**config.mk**
```make
export PLATFORM = ihp-sg13g2
export DESIGN_NAME = rw_cmd_engine
export DESIGN_NICKNAME = d
export VERILOG_FILES = /design/src/rtl/rw_pkg.sv /design/src/rtl/rw_mem.sv /design/src/rtl/rw_cmd_engine.sv
export SDC_FILE = /design/constraint.sdc
export NUM_CORES = 1
export LEC_CHECK = 0
export BUFFER_PORTS_ARGS = -buffer_cell sg13g2_buf_2
export CAP_MARGIN = 10
export CORE_MARGIN = 35
export CORE_UTILIZATION = 30
export CTS_BUF_LIST = sg13g2_buf_8 sg13g2_buf_16
export DETAILED_ROUTE_END_ITERATION = 12
export PLACE_DENSITY_LB_ADDON = 0.3
export SETUP_SLACK_MARGIN = 0.05
export SLEW_MARGIN = 5
export SYNTH_ARGS = -nofsm -noshare
export SYNTH_HDL_FRONTEND = slang
export SYNTH_HIERARCHICAL = 1
export SYNTH_SLANG_ARGS = --single-unit
```
**constraint.sdc**
```tcl
create_clock -name clock -period 3.5 [get_ports clock]
set_input_delay 0.7 -clock clock [delete_from_list [all_inputs] [get_ports clock]]
set_output_delay 0.7 -clock clock [all_outputs]
set_load 0.05 [all_outputs]
```
**src/rtl/rw_pkg.sv**
```systemverilog
// Shared types and defaults for the read/write command engine.
//   state_t   : command FSM state encoding
//   DW_DEF    : default data width
//   DEPTH_DEF : default storage depth in words
//   CNT_W     : width of the read-latency down-counter
package rw_pkg;

    localparam int unsigned DW_DEF    = 8;
    localparam int unsigned DEPTH_DEF = 16;
    localparam int unsigned CNT_W     = 3;

    typedef enum logic [1:0] {
        IDLE  = 2'd0,
        ACK   = 2'd1,
        RWAIT = 2'd2,
        RDATA = 2'd3
    } state_t;

endpackage

```
**src/rtl/rw_mem.sv**
```systemverilog
// DEPTH x DW storage with one write port and one registered-address read port.
//   clock  : write and address-register clock
//   reset  : asynchronous active-high reset of the read-address register only
//   we     : write enable; wdata is stored at mem[waddr] on the clock edge
//   waddr  : write address
//   wdata  : write data
//   re     : load raddr into the read-address register
//   raddr  : read address to latch
//   rdata  : mem[latched read address], combinational from current contents
module rw_mem
    import rw_pkg::*;
#(
    parameter int unsigned DEPTH = DEPTH_DEF,
    parameter int unsigned DW    = DW_DEF,
    parameter int unsigned AW    = $clog2(DEPTH)
) (
    input  logic          clock,
    input  logic          reset,
    input  logic          we,
    input  logic [AW-1:0] waddr,
    input  logic [DW-1:0] wdata,
    input  logic          re,
    input  logic [AW-1:0] raddr,
    output logic [DW-1:0] rdata
);

    logic [DW-1:0] mem [DEPTH];
    logic [AW-1:0] raddr_q;

    // Contents are intentionally not reset.
    always_ff @(posedge clock) begin
        if (we) begin
            mem[waddr] <= wdata;
        end
    end

    always_ff @(posedge clock or posedge reset) begin
        if (reset) begin
            raddr_q <= '0;
        end else if (re) begin
            raddr_q <= raddr;
        end
    end

    // Reading through the latched address means a write landing while a read
    // is waiting is visible when the data is finally presented.
    assign rdata = mem[raddr_q];

endmodule

```
**src/rtl/rw_cmd_engine.sv**
```systemverilog
// Read/write command engine in front of a small synchronous memory.
//   clock    : sole clock, all state updates on posedge
//   reset    : asynchronous active-high reset
//   read     : read command strobe
//   write    : write command strobe
//   addr     : command address
//   wdata    : write data
//   ready    : command-completion pulse (write ack cycle or read data cycle)
//   rvalid   : read data valid, one-cycle pulse
//   rdata    : read data, held between reads
//   busy     : high while a read is waiting for its latency to elapse
//   err      : sticky flag, set when read and write are asserted together
//   drop_cnt : saturating count of commands refused while busy
module rw_cmd_engine
    import rw_pkg::*;
#(
    parameter int unsigned DEPTH    = DEPTH_DEF,
    parameter int unsigned DW       = DW_DEF,
    parameter int unsigned READ_LAT = 2
) (
    input  logic                     clock,
    input  logic                     reset,
    input  logic                     read,
    input  logic                     write,
    input  logic [$clog2(DEPTH)-1:0] addr,
    input  logic [DW-1:0]            wdata,
    output logic                     ready,
    output logic                     rvalid,
    output logic [DW-1:0]            rdata,
    output logic                     busy,
    output logic                     err,
    output logic [7:0]               drop_cnt
);

    localparam int unsigned AW = $clog2(DEPTH);

    // RWAIT lasts counter+1 cycles, so the load value is two less than the
    // latency (one cycle is the accepting edge, one is the RDATA cycle).
    localparam logic [CNT_W-1:0] CNT_LOAD =
        (READ_LAT > 1) ? CNT_W'(READ_LAT - 2) : '0;

    state_t           state, state_next;
    logic [CNT_W-1:0] cnt, cnt_next;
    logic             mem_we;
    logic             mem_re;
    logic [DW-1:0]    mem_rdata;
    logic [DW-1:0]    rdata_q;
    logic             err_set;
    logic             drop;

    rw_mem #(
        .DEPTH (DEPTH),
        .DW    (DW),
        .AW    (AW)
    ) u_mem (
        .clock (clock),
        .reset (reset),
        .we    (mem_we),
        .waddr (addr),
        .wdata (wdata),
        .re    (mem_re),
        .raddr (addr),
        .rdata (mem_rdata)
    );

    always_ff @(posedge clock or posedge reset) begin
        if (reset) begin
            state <= IDLE;
            cnt   <= '0;
        end else begin
            state <= state_next;
            cnt   <= cnt_next;
        end
    end

    always_comb begin
        state_next = state;
        cnt_next   = cnt;
        mem_we     = 1'b0;
        mem_re     = 1'b0;
        err_set    = 1'b0;
        drop       = 1'b0;

        unique case (state)
            RWAIT: begin
                // Commands are refused here; the read keeps counting down.
                drop    = read | write;
                err_set = read & write;
                if (cnt == '0) begin
                    state_next = RDATA;
                end else begin
                    cnt_next = cnt - 1'b1;
                end
            end
            default: begin
                // IDLE, ACK and RDATA all accept a new command.
                if (read && write) begin
                    err_set    = 1'b1;
                    state_next = IDLE;
                end else if (write) begin
                    mem_we     = 1'b1;
                    state_next = ACK;
                end else if (read) begin
                    mem_re = 1'b1;
                    if (READ_LAT == 1) begin
                        state_next = RDATA;
                    end else begin
                        state_next = RWAIT;
                        cnt_next   = CNT_LOAD;
                    end
                end else begin
                    state_next = IDLE;
                end
            end
        endcase
    end

    always_ff @(posedge clock or posedge reset) begin
        if (reset) begin
            rdata_q  <= '0;
            err      <= 1'b0;
            drop_cnt <= '0;
        end else begin
            if (state == RDATA) begin
                rdata_q <= mem_rdata;
            end
            if (err_set) begin
                err <= 1'b1;
            end
            if (drop && (drop_cnt != 8'hFF)) begin
                drop_cnt <= drop_cnt + 8'd1;
            end
        end
    end

    assign ready  = (state == ACK) || (state == RDATA);
    assign rvalid = (state == RDATA);
    assign busy   = (state == RWAIT);
    // Live memory value during the data cycle, last presented value otherwise.
    assign rdata  = rvalid ? mem_rdata : rdata_q;

endmodule

```
=== Word-level counts from Yosys, hierarchy flattened ===
Memories as Yosys holds them, arrays and structs flattened.
Index checks and enable logic that the tools add are counted.

* Bits in writable memories: 128
* Register bits: 26
* Memories kept: 1
* Logic and storage cells: 48
* Input bits: 16
* Output and inout bits: 20

* Reductions and logical operators: 6
* $add $sub $neg: 2
* Muxes and demuxes: 23
* Bitwise logic cells: 2
* Equal/unequal tests: 8

{| class="wikitable"
|+ Memories
! name !! depth !! bits a word !! read ports !! clocked after Yosys merged registers in !! wr ports !! line !! text
|-
| u_mem.mem || 16 || 8 || 1 || 0 || 1 || rw_mem.sv:27 || <nowiki>logic [DW-1:0] mem [DEPTH];</nowiki>
|}

{| class="wikitable"
|+ Operators by type and width
! operator !! count
|-
| 2-to-1 mux 3 bit || 5
|-
| 2-to-1 mux 1 bit || 12
|-
| 2-to-1 mux 2 bit || 5
|-
| adder 8 x 1 -> 8 bit (second input constant) || 1
|-
| 2-to-1 mux 8 bit || 1
|-
| != test 8 bit (second input constant) || 1
|-
| equality test 2 bit (second input constant) || 2
|-
| != test 2 x 1 -> 1 bit (second input constant) || 2
|-
| != test 2 bit (second input constant) || 2
|-
| AND reduction 4 bit || 1
|-
| zero test 3 bit || 1
|-
| subtractor 3 x 1 -> 3 bit (second input constant) || 1
|-
| equality test 2 x 1 -> 1 bit (second input constant) || 1
|-
| logical AND 1 bit || 2
|-
| nonzero test 2 bit || 1
|-
| bitwise AND 1 bit || 1
|-
| logical OR 1 bit || 1
|-
| OR 1 bit || 1
|}

=== Depth between registers and ports, before layout ===
Gate-level depths: netlist (run 1).

* Word-level depth: 5
* Mapped depth: 7

=== Modules after synthesis ===
The synthesis (run 1) kept the hierarchy.

{| class="wikitable"
|+ Modules (own cells, without submodules)
! module !! seq. area each (um^2) !! area an instance (um^2) !! cells an instance !! instances
|-
| rw_mem || 6,466.5 || 11,197.9 || 395 || 1
|-
| rw_cmd_engine || 1,077.8 || 1,725.5 || 83 || 1
|}

=== Least setup slack after synthesis (run 1) ===
Ideal clock, no wire load.

* Path kind: register -> output
* From: reg u_mem.raddr_q[0]
* To: out rdata[3]
* Slack: 1.763 ns
* Required time: 2.800 ns
* Cell stages (with the launch flop): 7
* Buffers on the path: 2
* Arrival: 1.037 ns
* Path through: dfrbpq_1 -> buf_2 -> buf_4 -> mux4_1 -> a22oi_1 -> nand2_1 -> mux2_1

* Longest elaborated chain between the ends: 2

{| class="wikitable"
|+ Ends and longest elaborated chain
! item !! line !! text
|-
| start: declaration || rw_mem.sv:28 || <nowiki>logic [AW-1:0] raddr_q;</nowiki>
|-
| start signal: assignment || rw_mem.sv:41 || <nowiki>raddr_q <= raddr;</nowiki>
|-
| memory read (16 x 8 bit) || n/a ||
|-
| via mem_rdata[3] || rw_cmd_engine.sv:46 || <nowiki>logic [DW-1:0] mem_rdata;</nowiki>
|-
| 2-to-1 mux 8 bit || rw_cmd_engine.sv:140 || <nowiki>assign rdata = rvalid ? mem_rdata : rdata_q;</nowiki>
|-
| end: declaration || rw_cmd_engine.sv:29 || <nowiki>output logic [DW-1:0] rdata,</nowiki>
|}

The timed path passes the listed nets, and every way through them passes these cells.

=== Final worst setup path (run 1) ===
* From: reg u_mem.raddr_q[2]
* To: out rdata[4]

The elaborated chain is that of the path after synthesis.

==> impl_metrics.json, run 1 <==
{
  "routed-wl-metal3_mm": 11.1,
  "core_area_um2": 42300,
  "cpMostUsedCell": "buf_2",
  "yosysWarnings": 4,
  "top_layer": "Metal4",
  "cp_num_buf_inv": 3,
  "cp_max_fo": 8,
  "clock_sinks": 154,
  "num_rows": 54,
  "area_delta_synth_final_pct": 18.7,
  "timing.final.crit_share_pct": 81.8,
  "dp_hpwl_mm": 16.8,
  "cpMaxStageDelayCell": "dfrbpq_1",
  "num_vias": 4101,
  "worst_ep_arrival_time_ns": 2.16,
  "routed-wl-metal4_um": 64,
  "io_pins": 36,
  "cts_htree_levels": 5,
  "tap_cells": 0,
  "nets": 695,
  "outcome": "finished, violations left",
  "hold_violations": 0,
  "synth_cells": 478,
  "power.density_nw_per_um2": 429,
  "routedWlPerCell_um": 34.0,
  "initial_core_util_pct": 30.5,
  "startpoint": "u_mem/raddr_q[2]$_DFFE_PP0P_",
  "ant_nets": 0,
  "reg2reg_from": "state[0]$_DFFE_PP0P_",
  "worst_slew_pin_slew_ns": 0.718,
  "gp_congestion": 0.493,
  "stdcell_count": 683,
  "fmax_mhz": 349,
  "fillers": 2554,
  "synth_cell_type_count": 30,
  "metal2Wirelength_mm": 12.1,
  "startpoint_type": "flip-flop",
  "final_core_util_pct": 36.3,
  "ys_ff_latch": 154,
  "die-area_um2": 77000,
  "firstDrtPassIters": 4,
  "fp.dieH_um": 278,
  "hold_buffers": 0,
  "antenna_found_initial": 0,
  "reg2reg_slack_ns": 1.55,
  "syn_area_per_cell_um2": 27.0,
  "grt_pass1_vias": 4675,
  "root_buffer": "buf_8",
  "hp-class": "flip-flop to flip-flop",
  "portBuffers": 35,
  "numCtsBuffers": 49,
  "diodes": 0,
  "period_minus_slack_ns": 2.86,
  "path_class": "flip-flop to output port",
  "hold_depth": 1,
  "cts.repair.resized": 0,
  "fp.dieW_um": 278,
  "holdWs_ns": 0.280,
  "crit_family": "buffers and inverters",
  "drc": 0,
  "setup-tns-final_ns": 0,
  "cts_tree": "done",
  "cap_violations": 0,
  "skew_ns": 0.00386,
  "dp.cells": 628,
  "maxSlewViolCount": 0,
  "setup_viol": 0,
  "peakVddDrop_v": 0.00404,
  "drive_above_1_share_pct": 14.5,
  "critical-path-max-stage-delay_ns": 0.38,
  "worstSetupEndpointType": "output port",
  "clk_path_buf_depth": 3,
  "rsz0062_at_grt": "false",
  "power_leakage_nw": 1790,
  "drt_iter0_markers": 135,
  "insertion_delay_ns": 0.37,
  "grt_max_degree": 17,
  "crit_chain": "buf_1, buf_2, mux4_1, a22oi_1, nand2_1, mux2_1, buf_2",
  "maxSlewHeadroom_pct": 71.3,
  "cts.reportedPaths.clkPinSlew_ns": 0.03,
  "cts_setup_buffers": 0,
  "grtUsageTotal_pct": 4.08,
  "via_per_inst": 6.00,
  "netlist_area_um2": 12900,
  "violations": "max-fanout violations",
  "reg2reg_to": "u_mem/mem[7][6]$_DFFE_PP_",
  "hold_start": "err$_DFFE_PP0P_",
  "required_ns": 2.80,
  "routed_wl_mm": 23.3,
  "ys_seq_area_share_pct": 58.4,
  "drv_fanout": 1,
  "grt_pass1_wl_mm": 35.5,
  "r2r_cells": 6,
  "grt-ovfl-total": 0,
  "min_to": "err$_DFFE_PP0P_",
  "power_mw": 6.59
}
[through the flow]
step           cell area (um2)  worst slack [ns]
5_1_grt                  15300             0.491
6_report                 15300             0.636
3_3_place_gp             13800             0.994
2_1_floorplan            13800              1.76
3_5_place_dp             13800             0.977
4_1_cts                  15300             0.581
[worst max path at each step]
| stage | endpoint | depth (start not counted) |
|---|---|---|
| final | rdata[4] | 7 |
| after floorplan | rdata[3] | 6 |
| after global placement | rdata[4] | 7 |
| after detailed placement | rdata[4] | 7 |
| after global routing | rdata[4] | 7 |
| after CTS | rdata[4] | 7 |
[synthesized netlist by cell type]
cell type  count  area share, %
a21o_1         2           0.20
a21oi_1        6           0.42
a22oi_1       16            1.3
and2_1         2           0.14
and3_1         3           0.29
and4_1         1           0.11
buf_1         19            1.1
buf_2          5           0.35
buf_4         11            1.2
buf_8         11            2.0
dfrbpq_1     154             58
inv_1          8           0.34
mux2_1       135             19
mux2_2         8            1.2
mux4_1        32            9.4
nand2_1       16           0.90
nand2b_1       4           0.28
nand2b_2       1           0.11
nand3_1        2           0.14
nand3b_1       2           0.20
nand4_1        2           0.17
nor2_1        16           0.90
nor2_2         1          0.084
nor2b_1        2           0.14
nor3_1         7           0.49
nor3_2         4           0.51
nor4_1         2           0.17
o21ai_1        3           0.21
or2_1          2           0.14
tiehi          1          0.056
[final cells by class]
type / instances / area [um2] / area share, %
Sequential cell: 154 / 7540 / 49.2
Clock buffer: 49 / 1500 / 9.80
Tie cell: 128 / 929 / 6.05
Multi-Input combinational cell: 269 / 4730 / 30.8
Inverter: 8 / 43.5 / 0.284
Timing Repair Buffer: 69 / 566 / 3.69
Clock inverter: 6 / 32.7 / 0.213
[power by group]
part | total, mW | switching, mW | internal [mW]
Clock | 1.96 | 0.598 | 1.36
Combinational | 1.35 | 0.623 | 0.728
Sequential | 3.28 | 0.199 | 3.08
Total | 6.59 | 1.42 | 5.17
[worst register-to-register path: stages (launching register included)]
cell	delay [ns]
dfrbpq_1	0.19
nand2b_2	0.10
inv_1	0.06
nor3_1	0.31
nand3_1	0.27
nor2_1	0.62
mux2_1	0.29
[cell usage in the layout, fill, tap and decap left out, drive strengths merged]
cell type  Yosys  final
dfrbpq       154    154
mux2         143    143
tiehi          1    128
buf           46    118
mux4          32     32
nor2          17     17
nand2         16     16
a22oi         16     16
inv            8     14
nor3          11     11
a21oi          6      6
nand2b         5      5
and3           3      3
o21ai          3      3
nand4          2      2
and2           2      2
nor4           2      2
or2            2      2
nand3          2      2
a21o           2      2
nor2b          2      2
nand3b         2      2
and4           1      1
[logic make-up (layout without fill, tap and decap cells)]
| logic type | count (synthesis) | after routing | share of synthesized area [%] |
|---|---|---|---|
| muxes | 175 | 175 | 29.6 |
| AOI/OAI and AO/OA | 27 | 27 | 2.17 |
| DFF | 154 | 154 | 58.4 |
| other | 1 | 128 | 0.0562 |
| buffers and inverters | 54 | 132 | 5.00 |
| and+or+nand+nor | 67 | 67 | 4.77 |
[flip-flops by register name (all words and copies together), names as in the netlist]
name and flops:
cnt 3, drop_cnt 8, err 1, rdata_q 8, state 2, u_mem/mem 128
u_mem/raddr_q 4
[metal layers]
layer   track usage [%]  vias to the layer above
Metal1                -                     2179
Metal2             9.34                     1904
Metal3             7.17                       18
Metal4                0                        0
Metal5                0                        -
No activity file was read; power rests on OpenSTA's default activity.
==> run 2: changes to the inputs <==
==> constraint.sdc (replaced) <==
create_clock -name clock -period 2.9 [get_ports clock]
set_input_delay 0.58 -clock clock [delete_from_list [all_inputs] [get_ports clock]]
set_output_delay 0.58 -clock clock [all_outputs]
set_load 0.05 [all_outputs]
==> impl_metrics.json, run 2 (synthesis results as in run 1) <==
{
  "diodes": 0,
  "nets": 701,
  "gp_congestion": 0.496,
  "r2r_cells": 6,
  "peakVddDrop_v": 0.00356,
  "drive_above_1_share_pct": 14.9,
  "initial_core_util_pct": 30.5,
  "grt_max_degree": 17,
  "top_regs": "u_mem/mem (128), drop_cnt (8), rdata_q (8)",
  "startpoint_type": "flip-flop",
  "dp_hpwl_mm": 17.0,
  "num_rows": 54,
  "min_to": "err$_DFFE_PP0P_",
  "grt_pass1_wl_mm": 34.5,
  "fp.dieH_um": 278,
  "drt_iter0_markers": 144,
  "grtUsageTotal_pct": 3.99,
  "area_delta_synth_final_pct": 19.2,
  "holdWs_ns": 0.282,
  "io_pins": 36,
  "skew_ns": 0.0189,
  "clock_sinks": 154,
  "antenna_found_initial": 0,
  "worst_slew_pin_slew_ns": 0.648,
  "reg2reg_to": "u_mem/mem[10][7]$_DFFE_PP_",
  "maxSlewViolCount": 0,
  "hp-class": "flip-flop to flip-flop",
  "hold_start": "err$_DFFE_PP0P_",
  "fmax_mhz": 415,
  "grt-ovfl-total": 0,
  "drc": 0,
  "numCtsBuffers": 49,
  "reg2reg_from": "state[0]$_DFFE_PP0P_",
  "timing.final.crit_share_pct": 83.0,
  "fp.dieW_um": 278,
  "num_vias": 4077,
  "largest_reg_flops": 128,
  "p_clk_share_pct": 29.7,
  "insertion_delay_ns": 0.38,
  "path_class": "flip-flop to output port",
  "power.density_nw_per_um2": 514,
  "netSwitchingFraction_pct": 21.2,
  "reg2reg_slack_ns": 0.93,
  "cap_violations": 0,
  "grt_pass1_vias": 4563,
  "seqPwrFrac_pct": 49.9,
  "clk_path_buf_depth": 3,
  "worstSetupEndpointType": "output port",
  "cts.reportedPaths.clkPinSlew_ns": 0.03,
  "combPwrFrac_pct": 20.5,
  "power_leakage_nw": 1790,
  "hold_depth": 1,
  "net-switching-power_mw": 1.68,
  "violations": "max-fanout violations",
  "largest-register": "u_mem/mem",
  "hold_buffers": 0,
  "cts_htree_levels": 5,
  "period_minus_slack_ns": 2.41,
  "final_cell_mix": "154 x dfrbpq_1, 135 x mux2_1, 128 x tiehi, 39 x buf_2, 35 x buf_1",
  "root_buffer": "buf_8",
  "routedWlPerCell_um": 33.3,
  "portBuffers": 35,
  "mostFrequentLayoutCell": "dfrbpq_1",
  "routed_wl_mm": 23.0,
  "hold_violations": 0,
  "cp_max_fo": 7,
  "rsz0062_at_grt": "false",
  "firstDrtPassIters": 4,
  "cts.repair.resized": 0,
  "cts_tree": "done",
  "p_int_mw": 6.24,
  "setup_viol": 0,
  "required_ns": 2.32,
  "setup-tns-final_ns": 0,
  "die-area_um2": 77000,
  "ant_nets": 0,
  "outcome": "finished, violations left",
  "cts_setup_buffers": 0,
  "maxSlewHeadroom_pct": 74.2,
  "via_per_inst": 5.92,
  "core_area_um2": 42300,
  "tap_cells": 0,
  "worst_ep_arrival_time_ns": 1.83,
  "power_mw": 7.93,
  "drv_fanout": 1
}
run 2: cell count changes in the layout (fill, tap and decap cells not counted):
cell / delta
buf_8: +1
buf_2: +3
buf_1: +2
run 2: worst max-delay path by stage:
stage | startpoint | endpoint | slack, ns | cells after the start
final | u_mem/raddr_q[2]$_DFFE_PP0P_ | rdata[1] | 0.49 | 7
after detailed placement | write | u_mem/mem[10][3]$_DFFE_PP_ | 0.58 | 6
after floorplan | state[0]$_DFFE_PP0P_ | u_mem/mem[10][0]$_DFFE_PP_ | 1.25 | 7
after global placement | write | u_mem/mem[11][6]$_DFFE_PP_ | 0.68 | 6
after global routing | u_mem/raddr_q[2]$_DFFE_PP0P_ | rdata[1] | 0.37 | 7
after CTS | u_mem/raddr_q[0]$_DFFE_PP0P_ | rdata[3] | 0.43 | 7
run 2: power by group through the flow:
stage               Sequential, mW  Clock (mW)  Combinational (mW)
finish                        3.95        2.35                1.62
global route                  4.01        2.49                1.74
CTS                           3.96        2.38                1.65
detailed placement            3.98           0                1.64
global placement              3.96           0                1.63
floorplan                     3.95           0                1.26
run 2: worst max-delay path, cell delays in order (launching register included):
cell,delay (ns)
dfrbpq_1,0.30
buf_2,0.21
buf_1,0.21
mux4_1,0.27
a22oi_1,0.09
nand2_1,0.08
mux2_1,0.15
buf_2,0.15
run 2: through the flow:
step	util (%)	instances	instance area [um2]	setup WS (ns)
2_1_floorplan	-	605	13800	1.25
6_report	36.4	689	15400	0.492
4_1_cts	36.4	689	15400	0.429
5_1_grt	36.4	689	15400	0.371
3_5_place_dp	32.8	634	13900	0.583
3_3_place_gp	32.8	634	13900	0.685
run 2: area by class of cell:
cell class / count / area [um2]
Multi-Input combinational cell: 269 / 4730
Inverter: 8 / 43.5
Fill cell: 2563 / 26900
Tie cell: 128 / 929
Sequential cell: 154 / 7540
Clock inverter: 6 / 32.7
Clock buffer: 49 / 1500
Timing Repair Buffer: 75 / 631
run 2: routing by layer:
| layer | track usage, % | wire length [um] |
|---|---|---|
| Metal5 | 0 | 0 |
| Metal4 | 0 | 177 |
| Metal3 | 6.85 | 10700 |
| Metal2 | 9.34 | 12100 |
==> run 3: changes to the inputs <==
--- a/config.mk
+++ b/config.mk
@@ -5,6 +5,7 @@
 export SDC_FILE = /design/constraint.sdc
 export NUM_CORES = 1
 export LEC_CHECK = 0
+export ABC_AREA = 1
 export BUFFER_PORTS_ARGS = -buffer_cell sg13g2_buf_2
 export CAP_MARGIN = 10
 export CORE_MARGIN = 35
==> constraint.sdc (replaced) <==
create_clock -name clock -period 2.4 [get_ports clock]
set_input_delay 0.48 -clock clock [delete_from_list [all_inputs] [get_ports clock]]
set_output_delay 0.48 -clock clock [all_outputs]
set_load 0.05 [all_outputs]
==> impl_metrics.json, run 3 <==
{
  "largest-register": "u_mem/mem",
  "violations": "max-fanout violations",
  "cap_violations": 0,
  "stdcell_count": 1139,
  "hp-class": "input port to flip-flop",
  "multi_input_area_um2": 5290,
  "critical-path-max-stage-delay_ns": 0.24,
  "dp.cells": 1084,
  "hold_start": "wdata[6]",
  "reg2reg_to": "u_mem/mem[9][5]$_DFFE_PP_",
  "antenna_found_initial": 0,
  "num_rows": 56,
  "worst_ep_arrival_time_ns": 1.69,
  "path_class": "flip-flop to output port",
  "p_clk_share_pct": 28.9,
  "dp_hpwl_mm": 20.9,
  "fillers": 2955,
  "gp_congestion": 0.489,
  "ys_seq_area_share_pct": 54.3,
  "routed_wl_mm": 27.8,
  "grt_pass1_vias": 6455,
  "nets": 1151,
  "min_to": "u_mem/mem[13][6]$_DFFE_PP_",
  "top_regs": "u_mem/mem (128), drop_cnt (8), rdata_q (8)",
  "peakVddDrop_v": 0.0248,
  "required_ns": 1.92,
  "final_cell_mix": "235 x nand2_1, 152 x dfrbpq_1, 128 x tiehi, 121 x o21ai_1, 80 x nand3_1",
  "r2r_cells": 7,
  "grt_max_degree": 17,
  "netlist_area_um2": 13900,
  "hold_violations": 0,
  "drive_above_1_share_pct": 11.2,
  "routedWlPerCell_um": 24.4,
  "numCtsBuffers": 49,
  "power_leakage_nw": 1880,
  "via_per_inst": 5.45,
  "outcome": "finished, violations left",
  "drc": 0,
  "ant_nets": 0,
  "firstDrtPassIters": 4,
  "synth_cells": 896,
  "fp.dieW_um": 285,
  "clock_sinks": 154,
  "skew_ns": 0.00614,
  "synth_area_leaders": "dfrbpq_1 54%, nand2_1 12%, o21ai_1 7.9%, nand3_1 5.2%, nand2b_1 3.4%",
  "maxSlewViolCount": 0,
  "diodes": 0,
  "reg2reg_slack_ns": 0.81,
  "clk_path_buf_depth": 3,
  "drt_iter0_markers": 248,
  "synth_top_area_share_pct": 54.3,
  "insertion_delay_ns": 0.38,
  "period_minus_slack_ns": 2.17,
  "synth_commonest_cells": "236 x nand2_1, 154 x dfrbpq_1, 121 x o21ai_1",
  "mostFrequentLayoutCell": "nand2_1",
  "cpMaxStageDelayCell": "dfrbpq_2",
  "final-seq-area_um2": 7550,
  "setup-tns-final_ns": 0,
  "cts.reportedPaths.clkPinSlew_ns": 0.03,
  "final_core_util_pct": 36.5,
  "holdWs_ns": 0.277,
  "die-area_um2": 81400,
  "tap_cells": 0,
  "initial_core_util_pct": 30.5,
  "rsz0062_at_grt": "true",
  "syn_area_per_cell_um2": 15.5,
  "placed_area_um2": 15100,
  "fmax_mhz": 461,
  "cp_max_fo": 8,
  "routed-wl-metal4_um": 489,
  "seqPwrFrac_pct": 48.6,
  "synth_ff_type": "dfrbpq_1",
  "synth_cell_type_count": 27,
  "core_area_um2": 45500,
  "portBuffers": 35,
  "hold_depth": 3,
  "worst_slew_pin_slew_ns": 0.388,
  "routed-wl-metal3_mm": 12.9,
  "grtUsageTotal_pct": 4.57,
  "largest_reg_flops": 128,
  "net-switching-power_mw": 2.58,
  "drv_fanout": 1,
  "io_pins": 36,
  "p_int_mw": 7.37,
  "combPwrFrac_pct": 22.5,
  "finalInstanceArea_um2": 16600,
  "hold_buffers": 0,
  "synth_top_cell_by_area": "dfrbpq_1",
  "startpoint_type": "flip-flop",
  "setup_viol": 0,
  "maxSlewHeadroom_pct": 84.5,
  "crit_chain": "inv_2, buf_4, buf_4, nor2_1, nand2_1, nand3_1, nand3_1, nand2_1, mux2_1, buf_2",
  "root_buffer": "buf_8",
  "yosysWarnings": 4,
  "cts_tree": "done",
  "reg2reg_from": "state[1]$_DFFE_PP0P_",
  "grt_pass1_wl_mm": 43.0,
  "grt-ovfl-total": 0,
  "num_vias": 6208,
  "power.density_nw_per_um2": 598,
  "worstSetupEndpointType": "output port",
  "synth.most_common_cell": "nand2_1",
  "area_delta_synth_final_pct": 19.6,
  "metal2Wirelength_mm": 14.4,
  "timing.final.crit_share_pct": 90.3,
  "ys_ff_latch": 154,
  "fp.dieH_um": 285,
  "cts_htree_levels": 5,
  "netSwitchingFraction_pct": 25.9
}
-- run 3: changes by cell type in the layout (fill, tap and decap cells not counted), sizes merged, moves of 8 or more --
cell,delta
a21oi,+41
a22oi,-16
buf,+41
inv,+61
mux2,-135
mux4,-32
nand2,+237
nand2b,+47
nand3,+78
nor2,+25
nor3,-8
o21ai,+118
-- run 3: kinds of logic after synthesis --
kind of cell / after synthesis / share of synthesized area (%)
AOI/OAI and AO/OA: 169 / 11.1
xor gates and xnor gates: 4 / 0.418
buffers and inverters: 124 / 7.69
DFF: 154 / 54.3
muxes: 8 / 1.04
other: 1 / 0.0522
and+or+nand+nor: 436 / 25.4
-- run 3: layout make-up --
class,count,area share (%)
inverters,69,2.35
clock inverters,6,0.196
flip-flops and latches,154,45.4
multi-input cells,617,31.8
clock buffers,49,9.05
tie cells,128,5.59
repair buffers,116,5.65
-- run 3: worst max-delay path by stage --
stage | depth (start not counted) | startpoint | slack, ns | to
6_report | 10 | u_mem/raddr_q[0]$_DFFE_PP0P_ | 0.23 | rdata[0]
5_1_grt | 10 | u_mem/raddr_q[2]$_DFFE_PP0P_ | 0.03 | rdata[3]
4_1_cts | 11 | u_mem/raddr_q[2]$_DFFE_PP0P_ | 0.05 | rdata[4]
3_5_place_dp | 9 | read | 0.42 | u_mem/mem[9][5]$_DFFE_PP_
3_3_place_gp | 11 | u_mem/raddr_q[2]$_DFFE_PP0P_ | 0.43 | rdata[4]
2_1_floorplan | 8 | state[0]$_DFFE_PP0P_ | 0.85 | u_mem/mem[1][5]$_DFFE_PP_
-- run 3: per-stage QoR --
step | worst slack (ns) | total power [mW]
after CTS | 0.0510 | 10.0
after floorplan | 0.852 | 6.46
after detailed placement | 0.420 | 7.10
after global routing | 0.0298 | 10.5
after global placement | 0.431 | 7.08
final | 0.232 | 9.94
-- run 3: power groups by stage --
stage / clock [mW] / combinational [mW] / sequential [mW]
5_1_grt: 3.03 / 2.53 / 4.89
2_1_floorplan: 0 / 1.64 / 4.82
4_1_cts: 2.91 / 2.26 / 4.83
3_3_place_gp: 0 / 2.23 / 4.85
3_5_place_dp: 0 / 2.25 / 4.85
6_report: 2.87 / 2.24 / 4.83
-- run 3: worst max-delay path, delay by kind of cell, from the launching register on --
kind          cells  cell delay [ns]
mux               1             0.12
simple gates      5             0.48
flops             1             0.24
buf+inv           4             0.47
-- run 3: routing by layer --
layer	vias up	part of all wire [%]	GRT usage, %
Metal4	2	1.8	0.0105
Metal1	3361	-	-
Metal2	2773	52	10.7
Metal3	72	46	7.81
Metal5	-	0.0036	0
-- run 3: repair_timing --
item / CTS / global route
endpoints found under the setup margin: 0 / 8
setup buffers: 0 / 0
gates resized for setup: 0 / 12
